This design was run with a modified .lib file in place of the original IHP SG13G2 PDK's. Gate delays, capacitances and power were changed (see the excerpt below), so these are not the results of the original IHP SG13G2. The PDK's .lef, .gds and wire RC files are unchanged.

File: config.mk
export PLATFORM = ihp-sg13g2
export DESIGN_NAME = operand_entry_ctrl
export DESIGN_NICKNAME = d
export VERILOG_FILES = /design/src/rtl/operand_entry_ctrl.sv
export SDC_FILE = /design/constraint.sdc
export NUM_CORES = 1
export LEC_CHECK = 0
export ABC_AREA = 0
export BUFFER_PORTS_ARGS = -buffer_cell sg13g2_buf_2
export CELL_PAD_IN_SITES_DETAIL_PLACEMENT = 1
export CELL_PAD_IN_SITES_GLOBAL_PLACEMENT = 2
export CORE_MARGIN = 25
export CORE_UTILIZATION = 45
export DETAILED_ROUTE_END_ITERATION = 6
export LIB_FILES = /design/modified/sg13g2_stdcell_typ_1p20V_25C.lib
export PLACE_DENSITY_LB_ADDON = 0.3
export SKIP_CTS_REPAIR_TIMING = 1
export SLEW_MARGIN = 0
export SYNTH_ARGS = -nofsm -noshare
export SYNTH_HDL_FRONTEND = slang
export SYNTH_SLANG_ARGS = --single-unit
File: constraint.sdc
create_clock -name clk -period 4.3 [get_ports clk]
set_clock_uncertainty 0.1 [all_clocks]
set_input_delay 0.215 -clock clk [delete_from_list [all_inputs] [get_ports clk]]
set_output_delay 0.215 -clock clk [all_outputs]
set_load 0.1 [all_outputs]
File: src/rtl/operand_entry_ctrl.sv
// Button/switch front end for the 4-bit equality comparator: sync, debounce, press-edge,
// strobe arbitration (A before B) and operand-tracking FSM with registered status outputs.
module operand_entry_ctrl #(
    parameter int DEBOUNCE_CYCLES = 500000,
    parameter int CNT_W           = 20
) (
    input  logic       clk,
    input  logic       rst,
    input  logic [3:0] sw,
    input  logic       btn_a,
    input  logic       btn_b,
    output logic [3:0] no,
    output logic       push1,
    output logic       push2,
    output logic       a_loaded,
    output logic       b_loaded,
    output logic       both_ready
);

    typedef enum logic [1:0] {EMPTY, HAVE_A, HAVE_B, READY} state_t;

    localparam logic [CNT_W-1:0] CNT_MAX = CNT_W'(DEBOUNCE_CYCLES - 1);

    // Index 0 is button A, index 1 is button B.
    logic [1:0]       btn_raw;
    logic [1:0]       sync1_q, sync1_d;
    logic [1:0]       s_q, s_d;
    logic [1:0]       db_q, db_d;
    logic [1:0]       db_dly_q, db_dly_d;
    logic [1:0]       armed_q, armed_d;
    logic [1:0]       warm_q, warm_d;
    logic [CNT_W-1:0] cnt_q [2];
    logic [CNT_W-1:0] cnt_d [2];
    logic [1:0]       press;

    logic [3:0] no_q, no_d;
    logic       push1_q, push1_d;
    logic       push2_q, push2_d;
    logic       pend_a_q, pend_a_d;
    logic       pend_b_q, pend_b_d;
    state_t     state_q, state_d;
    logic       a_loaded_q, a_loaded_d;
    logic       b_loaded_q, b_loaded_d;
    logic       both_ready_q, both_ready_d;

    assign btn_raw = {btn_b, btn_a};

    // A button only becomes armed once its synced level has been seen low after reset,
    // so a button held through reset cannot produce a strobe until re-pressed.
    always_comb begin
        sync1_d  = btn_raw;
        s_d      = sync1_q;
        db_dly_d = db_q;
        warm_d   = {warm_q[0], 1'b1};
        db_d     = db_q;
        armed_d  = armed_q;
        for (int i = 0; i < 2; i++) begin
            cnt_d[i] = cnt_q[i];
            if (s_q[i] == db_q[i]) begin
                cnt_d[i] = '0;
            end else if (cnt_q[i] == CNT_MAX) begin
                db_d[i]  = s_q[i];
                cnt_d[i] = '0;
            end else begin
                cnt_d[i] = cnt_q[i] + CNT_W'(1);
            end
            if (warm_q[1] && !s_q[i]) armed_d[i] = 1'b1;
        end
        press = db_q & ~db_dly_q & armed_q;
    end

    // Pending slots take priority over fresh events so strobes never collide.
    always_comb begin
        no_d     = no_q;
        push1_d  = 1'b0;
        push2_d  = 1'b0;
        pend_a_d = pend_a_q;
        pend_b_d = pend_b_q;
        if (pend_b_q) begin
            push2_d  = 1'b1;
            no_d     = sw;
            pend_b_d = press[1];
            if (press[0]) pend_a_d = 1'b1;
        end else if (pend_a_q) begin
            push1_d  = 1'b1;
            no_d     = sw;
            pend_a_d = press[0];
            if (press[1]) pend_b_d = 1'b1;
        end else if (press[0]) begin
            push1_d  = 1'b1;
            no_d     = sw;
            pend_b_d = press[1];
        end else if (press[1]) begin
            push2_d = 1'b1;
            no_d    = sw;
        end
    end

    always_comb begin
        state_d = state_q;
        case (state_q)
            EMPTY: begin
                if (push1_d)      state_d = HAVE_A;
                else if (push2_d) state_d = HAVE_B;
            end
            HAVE_A:  if (push2_d) state_d = READY;
            HAVE_B:  if (push1_d) state_d = READY;
            READY:   state_d = READY;
            default: state_d = EMPTY;
        endcase
        a_loaded_d   = (state_d == HAVE_A) || (state_d == READY);
        b_loaded_d   = (state_d == HAVE_B) || (state_d == READY);
        both_ready_d = both_ready_q || (state_q == READY);
    end

    always_ff @(posedge clk) begin
        if (rst) begin
            sync1_q      <= '0;
            s_q          <= '0;
            db_q         <= '0;
            db_dly_q     <= '0;
            armed_q      <= '0;
            warm_q       <= '0;
            cnt_q[0]     <= '0;
            cnt_q[1]     <= '0;
            no_q         <= '0;
            push1_q      <= 1'b0;
            push2_q      <= 1'b0;
            pend_a_q     <= 1'b0;
            pend_b_q     <= 1'b0;
            state_q      <= EMPTY;
            a_loaded_q   <= 1'b0;
            b_loaded_q   <= 1'b0;
            both_ready_q <= 1'b0;
        end else begin
            sync1_q      <= sync1_d;
            s_q          <= s_d;
            db_q         <= db_d;
            db_dly_q     <= db_dly_d;
            armed_q      <= armed_d;
            warm_q       <= warm_d;
            cnt_q[0]     <= cnt_d[0];
            cnt_q[1]     <= cnt_d[1];
            no_q         <= no_d;
            push1_q      <= push1_d;
            push2_q      <= push2_d;
            pend_a_q     <= pend_a_d;
            pend_b_q     <= pend_b_d;
            state_q      <= state_d;
            a_loaded_q   <= a_loaded_d;
            b_loaded_q   <= b_loaded_d;
            both_ready_q <= both_ready_d;
        end
    end

    assign no         = no_q;
    assign push1      = push1_q;
    assign push2      = push2_q;
    assign a_loaded   = a_loaded_q;
    assign b_loaded   = b_loaded_q;
    assign both_ready = both_ready_q;

endmodule

File: ihp-sg13g2_excerpts/config.mk
# Some lines of ihp-sg13g2/config.mk
# A value set with ?= is a default, which the design's own settings replace.
export DONT_USE_CELLS += \
sg13g2_lgcp_1 \
sg13g2_sighold \
sg13g2_slgcp_1 \
sg13g2_dfrbp_2
export MIN_ROUTING_LAYER    ?= Metal2
export MAX_ROUTING_LAYER    ?= Metal5
File: ihp-sg13g2_excerpts/tech.lef
# Some lines of ihp-sg13g2/lef/sg13g2_tech.lef
LAYER Metal1
  TYPE ROUTING ;
  DIRECTION HORIZONTAL ;
  PITCH 0.42 ;
  WIDTH 0.16 ;
END Metal1
LAYER Metal2
  TYPE ROUTING ;
  DIRECTION VERTICAL ;
  PITCH 0.48 ;
  WIDTH 0.20 ;
END Metal2
LAYER Metal3
  TYPE ROUTING ;
  DIRECTION HORIZONTAL ;
  PITCH 0.42 ;
  WIDTH 0.20 ;
END Metal3
LAYER Metal4
  TYPE ROUTING ;
  DIRECTION VERTICAL ;
  PITCH 0.48 ;
  WIDTH 0.20 ;
END Metal4
LAYER Metal5
  TYPE ROUTING ;
  DIRECTION HORIZONTAL ;
  PITCH 0.42 ;
  WIDTH 0.20 ;
END Metal5
# Some lines of ihp-sg13g2/lef/sg13g2_stdcell.lef
SITE CoreSite
  CLASS CORE ;
  SIZE 0.48 BY 3.78 ;
END CoreSite
File: ihp-sg13g2_excerpts/setRC.tcl
# Some lines of ihp-sg13g2/setRC.tcl
# kohm/um and pF/um, for estimates until the routed wires are extracted.
set_layer_rc -layer Metal2 -resistance 2.53519E-03 -capacitance 1.69121E-04
set_layer_rc -layer Metal3 -resistance 1.54329E-03 -capacitance 1.82832E-04
set_layer_rc -layer Metal4 -resistance 6.31424E-04 -capacitance 1.66454E-04
set_layer_rc -layer Metal5 -resistance 6.84051E-04 -capacitance 8.57431E-05
set_wire_rc -signal -resistance 2.07259E-03 -capacitance 1.73072E-04
set_wire_rc -clock -resistance 2.48603E-03 -capacitance 1.44812E-04
File: ihp-sg13g2_excerpts/modified/cells.lib
/* modified .lib (not the original values) */
/* Excerpt of the modified library that the flow read. It holds, for a selection of cell families,
   the type with the most total area after synthesis of run 1. It also covers part of the worst
   setup path after synthesis of run 1. Delay tables are given for some arcs of that path, cut to
   the rows and columns near its slews and loads. Of an arc's conditions, only those that set its
   delay on the path are kept. Further tables are examples, with their first few index points only.
   Other cells, attributes and tables are omitted. */
/* /design/modified/sg13g2_stdcell_typ_1p20V_25C.lib (modified) */
library (sg13g2_stdcell_typ_1p20V_25C) {
  delay_model : table_lookup;
  capacitive_load_unit (1,pf);
  leakage_power_unit : "1pW";
  time_unit : "1ns";
  voltage_unit : "1V";
  input_threshold_pct_fall : 50;
  input_threshold_pct_rise : 50;
  nom_voltage : 1.2;
  output_threshold_pct_fall : 50;
  output_threshold_pct_rise : 50;
  slew_lower_threshold_pct_fall : 20;
  slew_lower_threshold_pct_rise : 20;
  slew_upper_threshold_pct_fall : 80;
  slew_upper_threshold_pct_rise : 80;
  power_lut_template (POWER_7x7ds1) {
    variable_1 : input_transition_time;
    variable_2 : total_output_net_capacitance;
  }
  lu_table_template (TIMING_DELAY_7x7ds1) {
    variable_1 : input_net_transition;
    variable_2 : total_output_net_capacitance;
  }
  power_lut_template (passive_POWER_7x1ds1) {
    variable_1 : input_transition_time;
  }
  cell (sg13g2_a21oi_1) {
    area : 9.072;
    cell_leakage_power : 76.6996;
    pin (Y) {
      direction : "output";
      function : "!((A1*A2)+B1)";
      max_capacitance : 0.3;
      timing () {
        related_pin : "A1";
        timing_sense : negative_unate;
        timing_type : combinational;
        cell_rise (TIMING_DELAY_7x7ds1) {
          index_1 ("0.0186, 0.0966, 0.174");
          index_2 ("0.001, 0.0234, 0.039");
          values ( \
            "0.0450338, 0.171555, 0.257987", \
            "0.0697419, 0.202716, 0.289554", \
            "0.0832671, 0.228914, 0.316858" \
          );
        }
      }
    }
    pin (A1) {
      direction : "input";
      capacitance : 0.00298378;
    }
    pin (A2) {
      direction : "input";
      capacitance : 0.003019;
    }
    pin (B1) {
      direction : "input";
      capacitance : 0.00284951;
    }
  }
  cell (sg13g2_and2_1) {
    area : 9.072;
    cell_leakage_power : 104.584;
    pin (X) {
      direction : "output";
      function : "(A*B)";
      max_capacitance : 0.3;
      timing () {
        related_pin : "A";
        timing_sense : positive_unate;
        timing_type : combinational;
        cell_rise (TIMING_DELAY_7x7ds1) {
          index_1 ("0.0186, 0.0966, 0.174");
          index_2 ("0.001, 0.0234");
          values ( \
            "0.121324, 0.2472", \
            "0.180232, 0.307888", \
            "0.218888, 0.348057" \
          );
        }
      }
    }
    pin (A) {
      direction : "input";
      capacitance : 0.00305107;
    }
    pin (B) {
      direction : "input";
      capacitance : 0.00304334;
    }
  }
  cell (sg13g2_buf_1) {
    area : 7.2576;
    cell_leakage_power : 81.6346;
    pin (X) {
      direction : "output";
      function : "A";
      max_capacitance : 0.3;
      timing () {
        related_pin : "A";
        timing_sense : positive_unate;
        timing_type : combinational;
        cell_rise (TIMING_DELAY_7x7ds1) {
          index_1 ("0.0186, 0.0966");
          index_2 ("0.001, 0.0234");
          values ( \
            "0.0591441, 0.137225", \
            "0.0987394, 0.177581" \
          );
        }
      }
    }
    pin (A) {
      direction : "input";
      capacitance : 0.00296504;
    }
  }
  cell (sg13g2_dfrbpq_1) {
    area : 48.9888;
    cell_leakage_power : 423.728;
    pin (Q) {
      direction : "output";
      function : "IQ";
      max_capacitance : 0.3;
      timing () {
        related_pin : "CLK";
        timing_sense : non_unate;
        timing_type : rising_edge;
        cell_rise (TIMING_DELAY_7x7ds1) {
          index_1 ("0.0186, 0.0966");
          index_2 ("0.001, 0.0234");
          values ( \
            "0.243847, 0.345627", \
            "0.302457, 0.405135" \
          );
        }
      }
    }
    pin (CLK) {
      direction : "input";
      capacitance : 0.00357289;
      internal_power () {
        rise_power (passive_POWER_7x1ds1) {
          index_1 ("0.0186, 0.0966");
          values ( \
            "0.0199947, 0.0192955" \
          );
        }
      }
    }
    pin (D) {
      direction : "input";
      capacitance : 0.00183131;
    }
    pin (RESET_B) {
      direction : "input";
      capacitance : 0.00656179;
    }
    ff (IQ,IQN) {
      clear : "RESET_B'";
      clocked_on : "CLK";
      next_state : "D";
    }
  }
  cell (sg13g2_inv_1) {
    area : 5.4432;
    cell_leakage_power : 52.2927;
    pin (Y) {
      direction : "output";
      function : "!(A)";
      max_capacitance : 0.3;
      timing () {
        related_pin : "A";
        timing_sense : negative_unate;
        timing_type : combinational;
        cell_rise (TIMING_DELAY_7x7ds1) {
          index_1 ("0.0186, 0.0966");
          index_2 ("0.001, 0.0234");
          values ( \
            "0.0226212, 0.0933866", \
            "0.0438167, 0.140117" \
          );
        }
      }
    }
    pin (A) {
      direction : "input";
      capacitance : 0.00349829;
    }
  }
  cell (sg13g2_mux2_1) {
    area : 18.144;
    cell_leakage_power : 229.095;
    pin (X) {
      direction : "output";
      function : "(!S*A0)+(S*A1)";
      max_capacitance : 0.3;
    }
    pin (A0) {
      direction : "input";
      capacitance : 0.00344788;
    }
    pin (A1) {
      direction : "input";
      capacitance : 0.00357692;
    }
    pin (S) {
      direction : "input";
      capacitance : 0.00626238;
    }
  }
  cell (sg13g2_mux2_2) {
    area : 19.9584;
    pin (X) {
      direction : "output";
      function : "(!S*A0)+(S*A1)";
      max_capacitance : 0.6;
      timing () {
        related_pin : "S";
        timing_sense : negative_unate;
        timing_type : combinational;
        when : "(A0 * !A1)";
        cell_fall (TIMING_DELAY_7x7ds1) {
          index_1 ("0.174, 0.3294, 0.6408");
          index_2 ("0.001, 0.0468");
          values ( \
            "0.326228, 0.44578", \
            "0.372804, 0.492288", \
            "0.440785, 0.560044" \
          );
        }
      }
    }
    pin (A0) {
      direction : "input";
      capacitance : 0.00343738;
    }
    pin (A1) {
      direction : "input";
      capacitance : 0.00356533;
    }
    pin (S) {
      direction : "input";
      capacitance : 0.0062523;
    }
  }
  cell (sg13g2_nand4_1) {
    area : 10.8864;
    cell_leakage_power : 95.2347;
    pin (Y) {
      direction : "output";
      function : "!(A*B*C*D)";
      max_capacitance : 0.3;
      timing () {
        related_pin : "A";
        timing_sense : negative_unate;
        timing_type : combinational;
        cell_fall (TIMING_DELAY_7x7ds1) {
          index_1 ("0.0966, 0.174");
          index_2 ("0.001, 0.0234");
          values ( \
            "0.134087, 0.433897", \
            "0.163742, 0.487419" \
          );
        }
      }
    }
    pin (A) {
      direction : "input";
      capacitance : 0.00393331;
    }
    pin (B) {
      direction : "input";
      capacitance : 0.00412417;
    }
    pin (C) {
      direction : "input";
      capacitance : 0.00414983;
    }
    pin (D) {
      direction : "input";
      capacitance : 0.0041091;
    }
  }
  cell (sg13g2_nor3_1) {
    area : 9.072;
    cell_leakage_power : 91.2807;
    pin (Y) {
      direction : "output";
      function : "!(A+B+C)";
      max_capacitance : 0.3;
      internal_power () {
        related_pin : "C";
        rise_power (POWER_7x7ds1) {
          index_1 ("0.0186, 0.0966");
          index_2 ("0.001, 0.0234");
          values ( \
            "0.00390589, 0.00433554", \
            "0.00372839, 0.00405345" \
          );
        }
      }
    }
    pin (A) {
      direction : "input";
      capacitance : 0.0033723;
    }
    pin (B) {
      direction : "input";
      capacitance : 0.00338493;
    }
    pin (C) {
      direction : "input";
      capacitance : 0.00324661;
    }
  }
  cell (sg13g2_nor4_1) {
    area : 10.8864;
    pin (Y) {
      direction : "output";
      function : "!(A+B+C+D)";
      max_capacitance : 0.3;
      timing () {
        related_pin : "C";
        timing_sense : negative_unate;
        timing_type : combinational;
        cell_rise (TIMING_DELAY_7x7ds1) {
          index_1 ("0.0186, 0.0966");
          index_2 ("0.001, 0.0234");
          values ( \
            "0.167926, 0.627023", \
            "0.209094, 0.671466" \
          );
        }
      }
    }
    pin (A) {
      direction : "input";
      capacitance : 0.00334516;
    }
    pin (B) {
      direction : "input";
      capacitance : 0.00336336;
    }
    pin (C) {
      direction : "input";
      capacitance : 0.00332901;
    }
    pin (D) {
      direction : "input";
      capacitance : 0.0031725;
    }
  }
  cell (sg13g2_or2_1) {
    area : 9.072;
    cell_leakage_power : 66.6391;
    pin (X) {
      direction : "output";
      function : "(A+B)";
      max_capacitance : 0.3;
      timing () {
        related_pin : "A";
        timing_sense : positive_unate;
        timing_type : combinational;
        cell_rise (TIMING_DELAY_7x7ds1) {
          index_1 ("0.0186, 0.0966, 0.174");
          index_2 ("0.001, 0.0234, 0.039");
          values ( \
            "0.057494, 0.124788, 0.169089", \
            "0.095401, 0.163229, 0.207584", \
            "0.119847, 0.188561, 0.232875" \
          );
        }
      }
    }
    pin (A) {
      direction : "input";
      capacitance : 0.00266625;
    }
    pin (B) {
      direction : "input";
      capacitance : 0.00248089;
    }
  }
  cell (sg13g2_tiehi) {
    area : 7.2576;
    cell_leakage_power : 45.2916;
    pin (L_HI) {
      direction : "output";
      function : "1";
    }
  }
  cell (sg13g2_xnor2_1) {
    area : 14.5152;
    cell_leakage_power : 155.814;
    pin (Y) {
      direction : "output";
      function : "!(A^B)";
      max_capacitance : 0.3;
      timing () {
        related_pin : "A";
        timing_sense : non_unate;
        timing_type : combinational;
        cell_rise (TIMING_DELAY_7x7ds1) {
          index_1 ("0.0186, 0.0966");
          index_2 ("0.001, 0.0234, 0.039");
          values ( \
            "0.0821381, 0.281487, 0.417284", \
            "0.123726, 0.33006, 0.466407" \
          );
        }
      }
      internal_power () {
        related_pin : "B";
        rise_power (POWER_7x7ds1) {
          index_1 ("0.0186, 0.0966, 0.174");
          index_2 ("0.001, 0.0234");
          values ( \
            "0.0143184, 0.0142589", \
            "0.0137114, 0.0139952", \
            "0.0137215, 0.0140203" \
          );
        }
      }
    }
    pin (A) {
      direction : "input";
      capacitance : 0.00742076;
    }
    pin (B) {
      direction : "input";
      capacitance : 0.00671657;
    }
  }
}
The following results are with the modified .lib, not the original.
# Use of the excerpt's cells after synthesis of run 1
synth_cell_usage:
  columns: ["lib_cell", "count", "total_area_um2"]
  rows:
  - ["dfrbpq_1", 63, 3086.3]
  - ["nor3_1", 40, 362.9]
  - ["xnor2_1", 24, 348.4]
  - ["mux2_1", 10, 181.4]
  - ["nor4_1", 16, 174.2]
  - ["nand4_1", 15, 163.3]
  - ["inv_1", 20, 108.9]
  - ["buf_1", 11, 79.8]
  - ["a21oi_1", 8, 72.6]
  - ["and2_1", 8, 72.6]
  - ["mux2_2", 1, 20.0]
  - ["or2_1", 2, 18.1]
  - ["tiehi", 1, 7.3]
  - ["other types (14)", 70, 738.5]
  - ["all cells", 289, 5434.1]

# Cell delays on the worst setup path before layout of run 1
# OpenSTA, ideal clock, no wires.
synth_path_start:
  kind: "flip-flop to flip-flop"
  launch_clk_at_ns: 0.0000
synth_arcs:
  columns: ["lib_cell", "pins", "edges", "input_transition_ns", "fanout", "output_load_pF", "cell_delay_ns", "out_arrival_ns"]
  rows:
  - ["dfrbpq_1", "CLK -> Q", "rise -> rise", 0.0000, 5, 0.0226, 0.3280, 0.3280]
  - ["nand4_1", "A -> Y", "rise -> fall", 0.1564, 5, 0.0195, 0.4204, 0.7484]
  - ["nor4_2", "C -> Y", "fall -> rise", 0.4079, 4, 0.0195, 0.5050, 1.2535]
  - ["mux2_2", "S -> X", "rise -> fall", 0.4478, 1, 0.0033, 0.4047, 1.6582]
  - ["nor4_1", "C -> Y", "fall -> rise", 0.0627, 1, 0.0018, 0.2080, 1.8662]
synth_capture:
  t_arrival_ns: 1.8662
  required_ns: 3.9416
  path_slack_ns: 2.0754

The following results are with the modified .lib, not the original.
==> flow_metrics.env, run 1 <==
export IMPL_cp_start_kind="flop"
export IMPL_dieArea_um2=25600
export IMPL_grt_overflow_total=0
export IMPL_p_int_w=0.00204
export IMPL_use_metal2_pct=12.8
export IMPL_top_usage_layer="Metal2"
export IMPL_reg2reg_depth=5
export IMPL_die_height_um=160
export IMPL_crit_chain="and4_2 -> nand2_1 -> nor4_2 -> buf_1 -> nor4_1"
export IMPL_synth_cells=289
export IMPL_holdPathStages=3
export IMPL_cp_slowest_cell="nor4_2"
export IMPL_critPathArrivalTime_ns=2.77
export IMPL_clock_latency_ns=0.45
export IMPL_first_iter_violations=126
export IMPL_seq_area_frac_synth_pct=56.8
export IMPL_setup_viol=0
export IMPL_required_ns=4.43
export IMPL_clkTransAtPathRegs_ns=0.04
export IMPL_yosysTopAreaCell="dfrbpq_1"
export IMPL_vias_per_cell=5.41
export IMPL_ys_types=27
export IMPL_grt_usage_pct=4.73
export IMPL_antenna_cells=0
export IMPL_ios=17
export IMPL_drv_slew=0
export IMPL_io_buffers=16
export IMPL_drc=0
export IMPL_p_per_area_nw_per_um2=345
export IMPL_outcome="finished, violations left"
export IMPL_ys_ff_latch=63
export IMPL_clkPwrFrac_pct=34.7
export IMPL_drv_fanout=1
export IMPL_placed_area_um2=6050
export IMPL_ctsHtreeMaxLevel=4
export IMPL_worstMarginPinSlew_ns=0.629
export IMPL_nets=400
export IMPL_drv_cap=0
export IMPL_pwr_share_comb_pct=1.1
export IMPL_cts_made_buffers=17
export IMPL_rows=28
export IMPL_layout_common_cells="63 x dfrbpq_1, 63 x tiehi, 40 x nor3_1, 24 x xnor2_1, 21 x inv_1"
export IMPL_drive_gt1_share_pct=9.97
export IMPL_grt_max_degree=17
export IMPL_drt_pass1_iterations=4
export IMPL_postLayoutCoreUtil_pct=56.1
export IMPL_grtUsagemetal4_pct=0
export IMPL_die_x_um=160
export IMPL_post_drt_wl_per_cell_um=20.8
export IMPL_swShare_pct=9.11
export IMPL_core_area_um2=11600
export IMPL_taps=0
export IMPL_fmax_mhz=379
export IMPL_cts_root_buf="buf_4"
export IMPL_ir_drop_mv=3.30
export IMPL_worst_setup_path_end_kind="flop"
export IMPL_violations="fanout limit"
export IMPL_switching_power_w=0.000204
export IMPL_gp_congestion=0.456
export IMPL_synth_area_leaders="dfrbpq_1 57%, nor3_1 6.7%, xnor2_1 6.4%, mux2_1 3.3%, nor4_1 3.2%"
export IMPL_cpPeakStageDelay_ns=0.65
export IMPL_antenna_left=0
export IMPL_rsz0062_at_grt="no"
export IMPL_hpwl_um=6060
export IMPL_grtUsagemetal3_pct=6.79
export IMPL_tritoncts="built"
export IMPL_crit_type="reg2reg"
export IMPL_antenna_found_initial=0
export IMPL_max_slew_margin_pct=74.9
export IMPL_period_needed_ns=2.64
export IMPL_clock_sinks=63
export IMPL_crit_fanout=8
export IMPL_clk_path_buf_depth=2
export IMPL_leakagePower_nw=242
export IMPL_totalNegativeSetupSlack_ns=0
export IMPL_num_vias=2115
export IMPL_routed_wl_um=8120
export IMPL_hold_viol_final=0
export IMPL_syn_area_per_cell_um2=18.8
export IMPL_synth_top_area_share_pct=56.8
export IMPL_hold_path_class="in2reg"
export IMPL_mappedNetlistArea_um2=5430
export IMPL_fin_area_um2=6490
export IMPL_final_period_utilization_pct=61.4
export IMPL_syn2layout_area_growth_pct=19.5
export IMPL_grt_pass1_wl_um=13800
export IMPL_ys_warn_count=1
export IMPL_sequentialPowerShare_pct=64.2
export IMPL_initial_utilization_pct=46.9
export IMPL_grt_pass1_vias=2249
-- synthesized netlist by cell type --
library cell and count:
xor2_1 10, nand3b_1 3, nor4_2 4, nor3_1 40, a21o_1 2, and4_1 2, inv_1 20, buf_1 11
nor2b_1 7, nand4_1 15, mux2_1 10, or2_1 2, and4_2 1, nand2b_1 1, nor4_1 16, nand2_1 8
mux2_2 1, dfrbpq_1 63, buf_2 2, or4_1 1, and2_1 8, nand3_1 7, and3_1 2, xnor2_1 24
tiehi 1, nor2_1 20, a21oi_1 8
-- area by class of cell --
cell class	count	area (µm²)
clock buffers	17	392
clock inverters	1	5.44
fillers	772	5090
inverters	20	109
multi-input cells	192	2130
flip-flops and latches	63	3090
tie cells	63	457
repair buffers	35	310
-- flip-flops by register name, summed over array words and instances, names as in the netlist, 2 cells and up --
| register | count |
|---|---|
| no | 4 |
| s_d | 2 |
| armed_q | 2 |
| db_dly_d | 2 |
| cnt_q | 40 |
| warm_q | 2 |
| db_dly_q | 2 |
| s_q | 2 |
-- routing by layer --
layer | up-vias | routed length (µm)
Metal5 | - | 0
Metal4 | 0 | 4
Metal3 | 4 | 3150
Metal2 | 907 | 4970
Metal1 | 1204 | -
-- path summary, 6_finish.rpt --
path / slack [ns] / startpoint / end
hold / removal: 0.09 / sw[2] / no[2]
setup reg to reg: 1.66 / cnt_q[0][20] / cnt_q[0][37]
hold reg to reg: 0.34 / s_d[1] / s_q[1]
setup / recovery: 1.66 / cnt_q[0][20] / cnt_q[0][37]
-- critical path: cells and delay by family (launching register included) --
family	cells	cell delay (ns)
and+or+nand+nor	4	1.57
DFF	1	0.39
buffers and inverters	1	0.35
-- through the flow --
step	worst slack, ns	hold WS [ns]	total power, W	cells
floorplan	2.08	0.212	0.00147	351
global placement	1.72	0.316	0.00148	370
detailed placement	1.66	0.324	0.00148	370
CTS	1.61	-0.134	0.00225	388
global route	1.38	0.0575	0.00229	391
finish	1.66	0.0944	0.00224	391
-- power by group through the flow --
stage	Clock (W)	Sequential, W	Combinational, W
2_1_floorplan	0	0.00146	0.0000138
3_3_place_gp	0	0.00146	0.0000204
3_5_place_dp	0	0.00146	0.0000207
4_1_cts	0.000794	0.00144	0.0000209
5_1_grt	0.000828	0.00144	0.0000279
6_report	0.000778	0.00144	0.0000248
-- kinds of logic (layout without fill, tap and decap cells) --
logic type	after synthesis	after routing	synth area share (%)
xor+xnor	34	34	9.08
buf+inv	33	73	3.81
mux	11	11	3.71
flops	63	63	56.8
other cells	1	63	0.134
simple gates	137	137	24.7
compound gates	10	10	1.80
No activity file was read; power rests on OpenSTA's default activity.
==> inputs of run 2 (changes only) <==
ABC_AREA = 1   (was 0)
CORE_UTILIZATION = 40   (was 45)
clock period = 2.64 ns   (was 4.3 ns; I/O delays follow)
The following results are with the modified .lib, not the original.
==> run 2 against run 1 <==
The flow still finishes with violations (fanout limit). Synthesized cell count up 12%. Non-clock buffer count down 5. Setup slack worse by 1.4 ns. Flip-flop and latch count unchanged. Clock power up 65%. Cell count up 10%. Via count about the same. Utilization down 5.1 points. Critical path type unchanged. Highest routed layer is now Metal5.
==> flow_metrics.env, run 2 <==
export IMPL_clk_path_buf_depth=2
export IMPL_final_period_utilization_pct=88.7
export IMPL_hp_start="btn_b"
export IMPL_synthFlopType="dfrbpq_1"
export IMPL_place_ws_ns=0.263
export IMPL_drv_fanout=1
export IMPL_cp_start_kind="flop"
export IMPL_dp_cells=405
export IMPL_max_slew_margin_pct=84.7
export IMPL_core_area_um2=12400
export IMPL_p_per_area_nw_per_um2=581
export IMPL_yosysTopAreaCell="dfrbpq_1"
export IMPL_nets=439
export IMPL_clkTransAtPathRegs_ns=0.04
export IMPL_totalNegativeSetupSlack_ns=0
export IMPL_drv_slew=0
export IMPL_drv_cap=0
export IMPL_yosysMostFrequentCell="inv_1"
export IMPL_grt_usage_pct=4.31
export IMPL_grt_pass1_wl_um=12800
export IMPL_drt_pass1_iterations=4
export IMPL_ys_types=28
export IMPL_placed_area_um2=5800
export IMPL_setup_ws_ns=0.300
export IMPL_num_vias=2114
export IMPL_crit_type="reg2reg"
export IMPL_antenna_found_initial=0
export IMPL_clock_sinks=63
export IMPL_dieArea_um2=26900
export IMPL_ys_ff_latch=63
export IMPL_synth_area_leaders="dfrbpq_1 59%, inv_1 8.1%, nor2_1 5.9%, a21oi_1 5.8%, nor3_1 5.2%"
export IMPL_cts_made_buffers=17
export IMPL_grt_pass1_vias=2266
export IMPL_antenna_left=0
export IMPL_period_needed_ns=2.34
export IMPL_routed_wl_um=7770
export IMPL_critPathArrivalTime_ns=2.49
export IMPL_setup_viol=0
export IMPL_largest_register_ffs=40
export IMPL_synth_top_area_share_pct=59.4
export IMPL_violations="fanout limit"
export IMPL_required_ns=2.79
export IMPL_top_register="cnt_q"
export IMPL_die_height_um=164
export IMPL_io_buffers=16
export IMPL_crit_fanout=8
export IMPL_mappedNetlistArea_um2=5190
export IMPL_fin_area_um2=6320
export IMPL_reg2reg_from="cnt_q[0][33]"
export IMPL_hpwl_um=5940
export IMPL_outcome="finished, violations left"
export IMPL_final_common_cell="inv_1"
export IMPL_gp_congestion=0.458
export IMPL_post_drt_wl_per_cell_um=18.1
export IMPL_synth_common_cells="77 x inv_1, 63 x dfrbpq_1, 42 x nor2_1"
export IMPL_synth_cells=323
export IMPL_tritoncts="built"
export IMPL_grt_max_degree=17
export IMPL_fillers=867
export IMPL_first_iter_violations=86
export IMPL_layout_common_cells="78 x inv_1, 63 x dfrbpq_1, 63 x tiehi, 42 x nor2_1, 33 x a21oi_1"
export IMPL_ios=17
export IMPL_taps=0
export IMPL_rows=29
export IMPL_fmax_mhz=427
export IMPL_ir_drop_mv=4.43
export IMPL_clock_latency_ns=0.46
export IMPL_drc=0
export IMPL_worstMarginPinSlew_ns=0.384
export IMPL_cts_root_buf="buf_4"
export IMPL_vias_per_cell=4.92
export IMPL_syn_area_per_cell_um2=16.1
export IMPL_antenna_cells=0
export IMPL_hold_viol_final=0
export IMPL_drive_gt1_share_pct=13.0
export IMPL_rsz0062_at_grt="no"
export IMPL_syn2layout_area_growth_pct=21.8
export IMPL_critical_path_startpoint="cnt_q[0][33]"
export IMPL_seq_area_frac_synth_pct=59.4
export IMPL_worst_setup_path_end_kind="flop"
export IMPL_initial_utilization_pct=41.8
export IMPL_ctsHtreeMaxLevel=4
export IMPL_layoutNonFillerInstCount=430
export IMPL_leakagePower_nw=286
export IMPL_ys_warn_count=1
export IMPL_die_x_um=164
export IMPL_grt_overflow_total=0
export IMPL_hold_path_class="in2reg"
[run 2: changes by cell type after synthesis, moves of 11 or more]
cell | previous run | this run
a21oi_1 | 8 | 33
inv_1 | 20 | 77
nand4_1 | 15 | 4
nor2_1 | 20 | 42
nor4_1 | 16 | 3
xnor2_1 | 24 | 0
[run 2: cell families after synthesis]
group                  share of synthesized area (%)
AO/OA/AOI/OAI                                   7.30
buffers and inverters                           9.61
flip-flops                                      59.4
other                                          0.140
AND/OR/NAND/NOR                                 23.5
[run 2: final timing paths]
path	slack (ns)	cells after the start	endpoint
hold / removal	0.27	3	s_d[1]
setup reg to reg	0.30	9	cnt_q[0][33]
setup / recovery	0.30	9	cnt_q[0][33]
hold reg to reg	0.33	2	no[0]
[run 2: per-stage QoR]
| step | hold WS, ns | util, % | total power (W) |
|---|---|---|---|
| floorplan | 0.113 | - | 0.00240 |
| global placement | 0.278 | 46.7 | 0.00241 |
| detailed placement | 0.280 | 46.7 | 0.00241 |
| CTS | -0.206 | 49.9 | 0.00367 |
| global route | 0.251 | 50.9 | 0.00374 |
| finish | 0.269 | 50.9 | 0.00367 |
[run 2: worst max-delay path, cell delays in order, from the launching register on]
cell	delay, ns
dfrbpq_1	0.37
nand4_1	0.29
nor4_2	0.24
and3_1	0.32
nand2_1	0.14
inv_1	0.09
nor2_2	0.13
inv_4	0.07
buf_1	0.22
nor3_1	0.15
[run 2: routing by layer]
layer   up-vias  wire [µm]  GRT usage (%)
Metal1     1217          -              -
Metal3       10       2920           6.18
Metal5        -          3              0
Metal4        2         64              0
Metal2      885       4780           11.7
[run 2: layout make-up]
class / count / area [µm²] / area share (%)
Clock buffer: 17 / 392 / 6.20
Clock inverter: 1 / 5.44 / 0.0861
Inverter: 82 / 459 / 7.26
Multi-Input combinational cell: 174 / 1610 / 25.5
Sequential cell: 63 / 3090 / 48.8
Tie cell: 63 / 457 / 7.23
Timing Repair Buffer: 30 / 312 / 4.94
[run 2: power breakdown]
| group | internal, W | switching (W) |
|---|---|---|
| registers | 0.00234 | 0.00000223 |
| logic | 0.0000254 | 0.0000256 |
| clock network | 0.000962 | 0.000315 |
| total | 0.00333 | 0.000343 |
==> inputs of run 3 (changes only) <==
REMOVE_ABC_BUFFERS = 1   (was unset)
The following results are with the modified .lib, not the original.
==> run 3 against run 2 <==
The run still ends with fanout limit unresolved. Power about the same. Routed wire length decreased by 0.45%. Sequential power hardly changed. Die area is the same. Final area down 0.20%. Worst hold slack improved by 0.0019 ns. Critical path type unchanged. Largest cell class unchanged. Largest power group unchanged.
==> flow_metrics.env, run 3 (same netlist as run 2, synthesis figures left out) <==
export IMPL_total_power_w=0.00367
export IMPL_crit_fanout=7
export IMPL_drive_gt1_share_pct=12.6
export IMPL_top_register="cnt_q"
export IMPL_cp_start_kind="flop"
export IMPL_p_int_w=0.00333
export IMPL_clock_latency_ns=0.45
export IMPL_core_area_um2=12400
export IMPL_cpPeakStageDelay_ns=0.37
export IMPL_totalNegativeSetupSlack_ns=0
export IMPL_ctsHtreeMaxLevel=4
export IMPL_holdPathStages=3
export IMPL_initial_utilization_pct=41.8
export IMPL_max_slew_margin_pct=85.3
export IMPL_drc=0
export IMPL_grt_pass1_vias=2293
export IMPL_clkTransAtPathRegs_ns=0.05
export IMPL_final_common_cell="inv_1"
export IMPL_cp_slowest_cell="dfrbpq_1"
export IMPL_dieArea_um2=26900
export IMPL_drv_cap=0
export IMPL_setup_ws_ns=0.277
export IMPL_multi_input_area_um2=1600
export IMPL_largest_register_ffs=40
export IMPL_crit_type="reg2reg"
export IMPL_critPathArrivalTime_ns=2.51
export IMPL_ir_drop_mv=5.10
export IMPL_p_per_area_nw_per_um2=582
export IMPL_die_x_um=164
export IMPL_antenna_found_initial=0
export IMPL_cts_root_buf="buf_4"
export IMPL_reg2reg_depth=9
export IMPL_place_ws_ns=0.254
export IMPL_grt_pass1_wl_um=13000
export IMPL_rows=29
export IMPL_setup_viol=0
export IMPL_violations="fanout limit"
export IMPL_cts_made_buffers=17
export IMPL_leakagePower_nw=285
export IMPL_tritoncts="built"
export IMPL_antenna_left=0
export IMPL_io_buffers=16
export IMPL_grt_overflow_total=0
export IMPL_pwr_share_comb_pct=1.4
export IMPL_rsz0062_at_grt="no"
export IMPL_regArea_um2=3090
export IMPL_swShare_pct=9.34
export IMPL_fillers=887
export IMPL_worstMarginPinSlew_ns=0.370
export IMPL_ios=17
export IMPL_hold_path_class="in2reg"
export IMPL_required_ns=2.79
export IMPL_crit_chain="nand4_1 -> nor4_1 -> and3_1 -> nand2_1 -> inv_1 -> nor2_2 -> inv_4 -> buf_1 -> nor3_1"
export IMPL_outcome="finished, violations left"
export IMPL_routed_wl_um=7740
export IMPL_fmax_mhz=423
export IMPL_antenna_cells=0
export IMPL_vias_per_cell=4.88
export IMPL_sequentialPowerShare_pct=63.8
export IMPL_switching_power_w=0.000343
export IMPL_clock_sinks=63
export IMPL_final_period_utilization_pct=89.5
export IMPL_drv_fanout=1
export IMPL_drt_pass1_iterations=4
export IMPL_grt_max_degree=17
export IMPL_taps=0
export IMPL_hpwl_um=5950
export IMPL_clkPwrFrac_pct=34.8
export IMPL_nets=439
export IMPL_die_height_um=164
export IMPL_num_vias=2097
export IMPL_dp_cells=405
export IMPL_layoutNonFillerInstCount=430
export IMPL_grt_usage_pct=4.32
export IMPL_period_needed_ns=2.36
export IMPL_gp_congestion=0.458
export IMPL_syn2layout_area_growth_pct=21.5
export IMPL_post_drt_wl_per_cell_um=18.0
export IMPL_clk_path_buf_depth=2
export IMPL_drv_slew=0
export IMPL_first_iter_violations=105
export IMPL_hold_viol_final=0
export IMPL_worst_setup_path_end_kind="flop"
export IMPL_layout_common_cells="78 x inv_1, 63 x dfrbpq_1, 63 x tiehi, 42 x nor2_1, 33 x a21oi_1"
[run 3: per-layer routing]
| metal | GRT usage [%] | up-vias | wire (µm) |
|---|---|---|---|
| Metal1 | - | 1223 | - |
| Metal2 | 11.3 | 870 | 4760 |
| Metal3 | 6.47 | 4 | 2960 |
| Metal4 | 0 | 0 | 15 |
| Metal5 | 0 | - | 0 |
[run 3: through the flow]
stage / util (%) / hold slack (ns) / cell area, µm²
after floorplan: - / 0.105 / 5600
after global placement: 46.7 / 0.275 / 5800
after detailed placement: 46.7 / 0.280 / 5800
after CTS: 49.9 / -0.203 / 6200
after global routing: 50.8 / 0.266 / 6310
final: 50.8 / 0.271 / 6310
[run 3: power groups by stage]
stage	Combinational (W)	Sequential, W	Clock (W)
finish	0.0000510	0.00234	0.00128
global route	0.0000567	0.00234	0.00134
CTS	0.0000374	0.00234	0.00130
detailed placement	0.0000374	0.00237	0
global placement	0.0000370	0.00237	0
floorplan	0.0000232	0.00237	0
[run 3: layout make-up]
type | count | share of cell area, %
clock buffers | 17 | 6.21
clock inverters | 1 | 0.0863
inverters | 82 | 7.27
multi-input cells | 174 | 25.4
flip-flops and latches | 63 | 48.9
tie cells | 63 | 7.25
repair buffers | 30 | 4.92
[run 3: path summary, 6_finish.rpt]
check | startpoint | endpoint | slack, ns
max | cnt_q[0][33] | cnt_q[0][33] | 0.28
min | btn_a | s_d[0] | 0.27
max reg2reg | cnt_q[0][33] | cnt_q[0][33] | 0.28
min reg2reg | no[1] | no[1] | 0.33
[run 3: worst max-delay path, delay by kind of cell, from the launching register on]
family        cells  cell delay (ns)
simple gates      6             1.30
flops             1             0.37
buf+inv           3             0.39
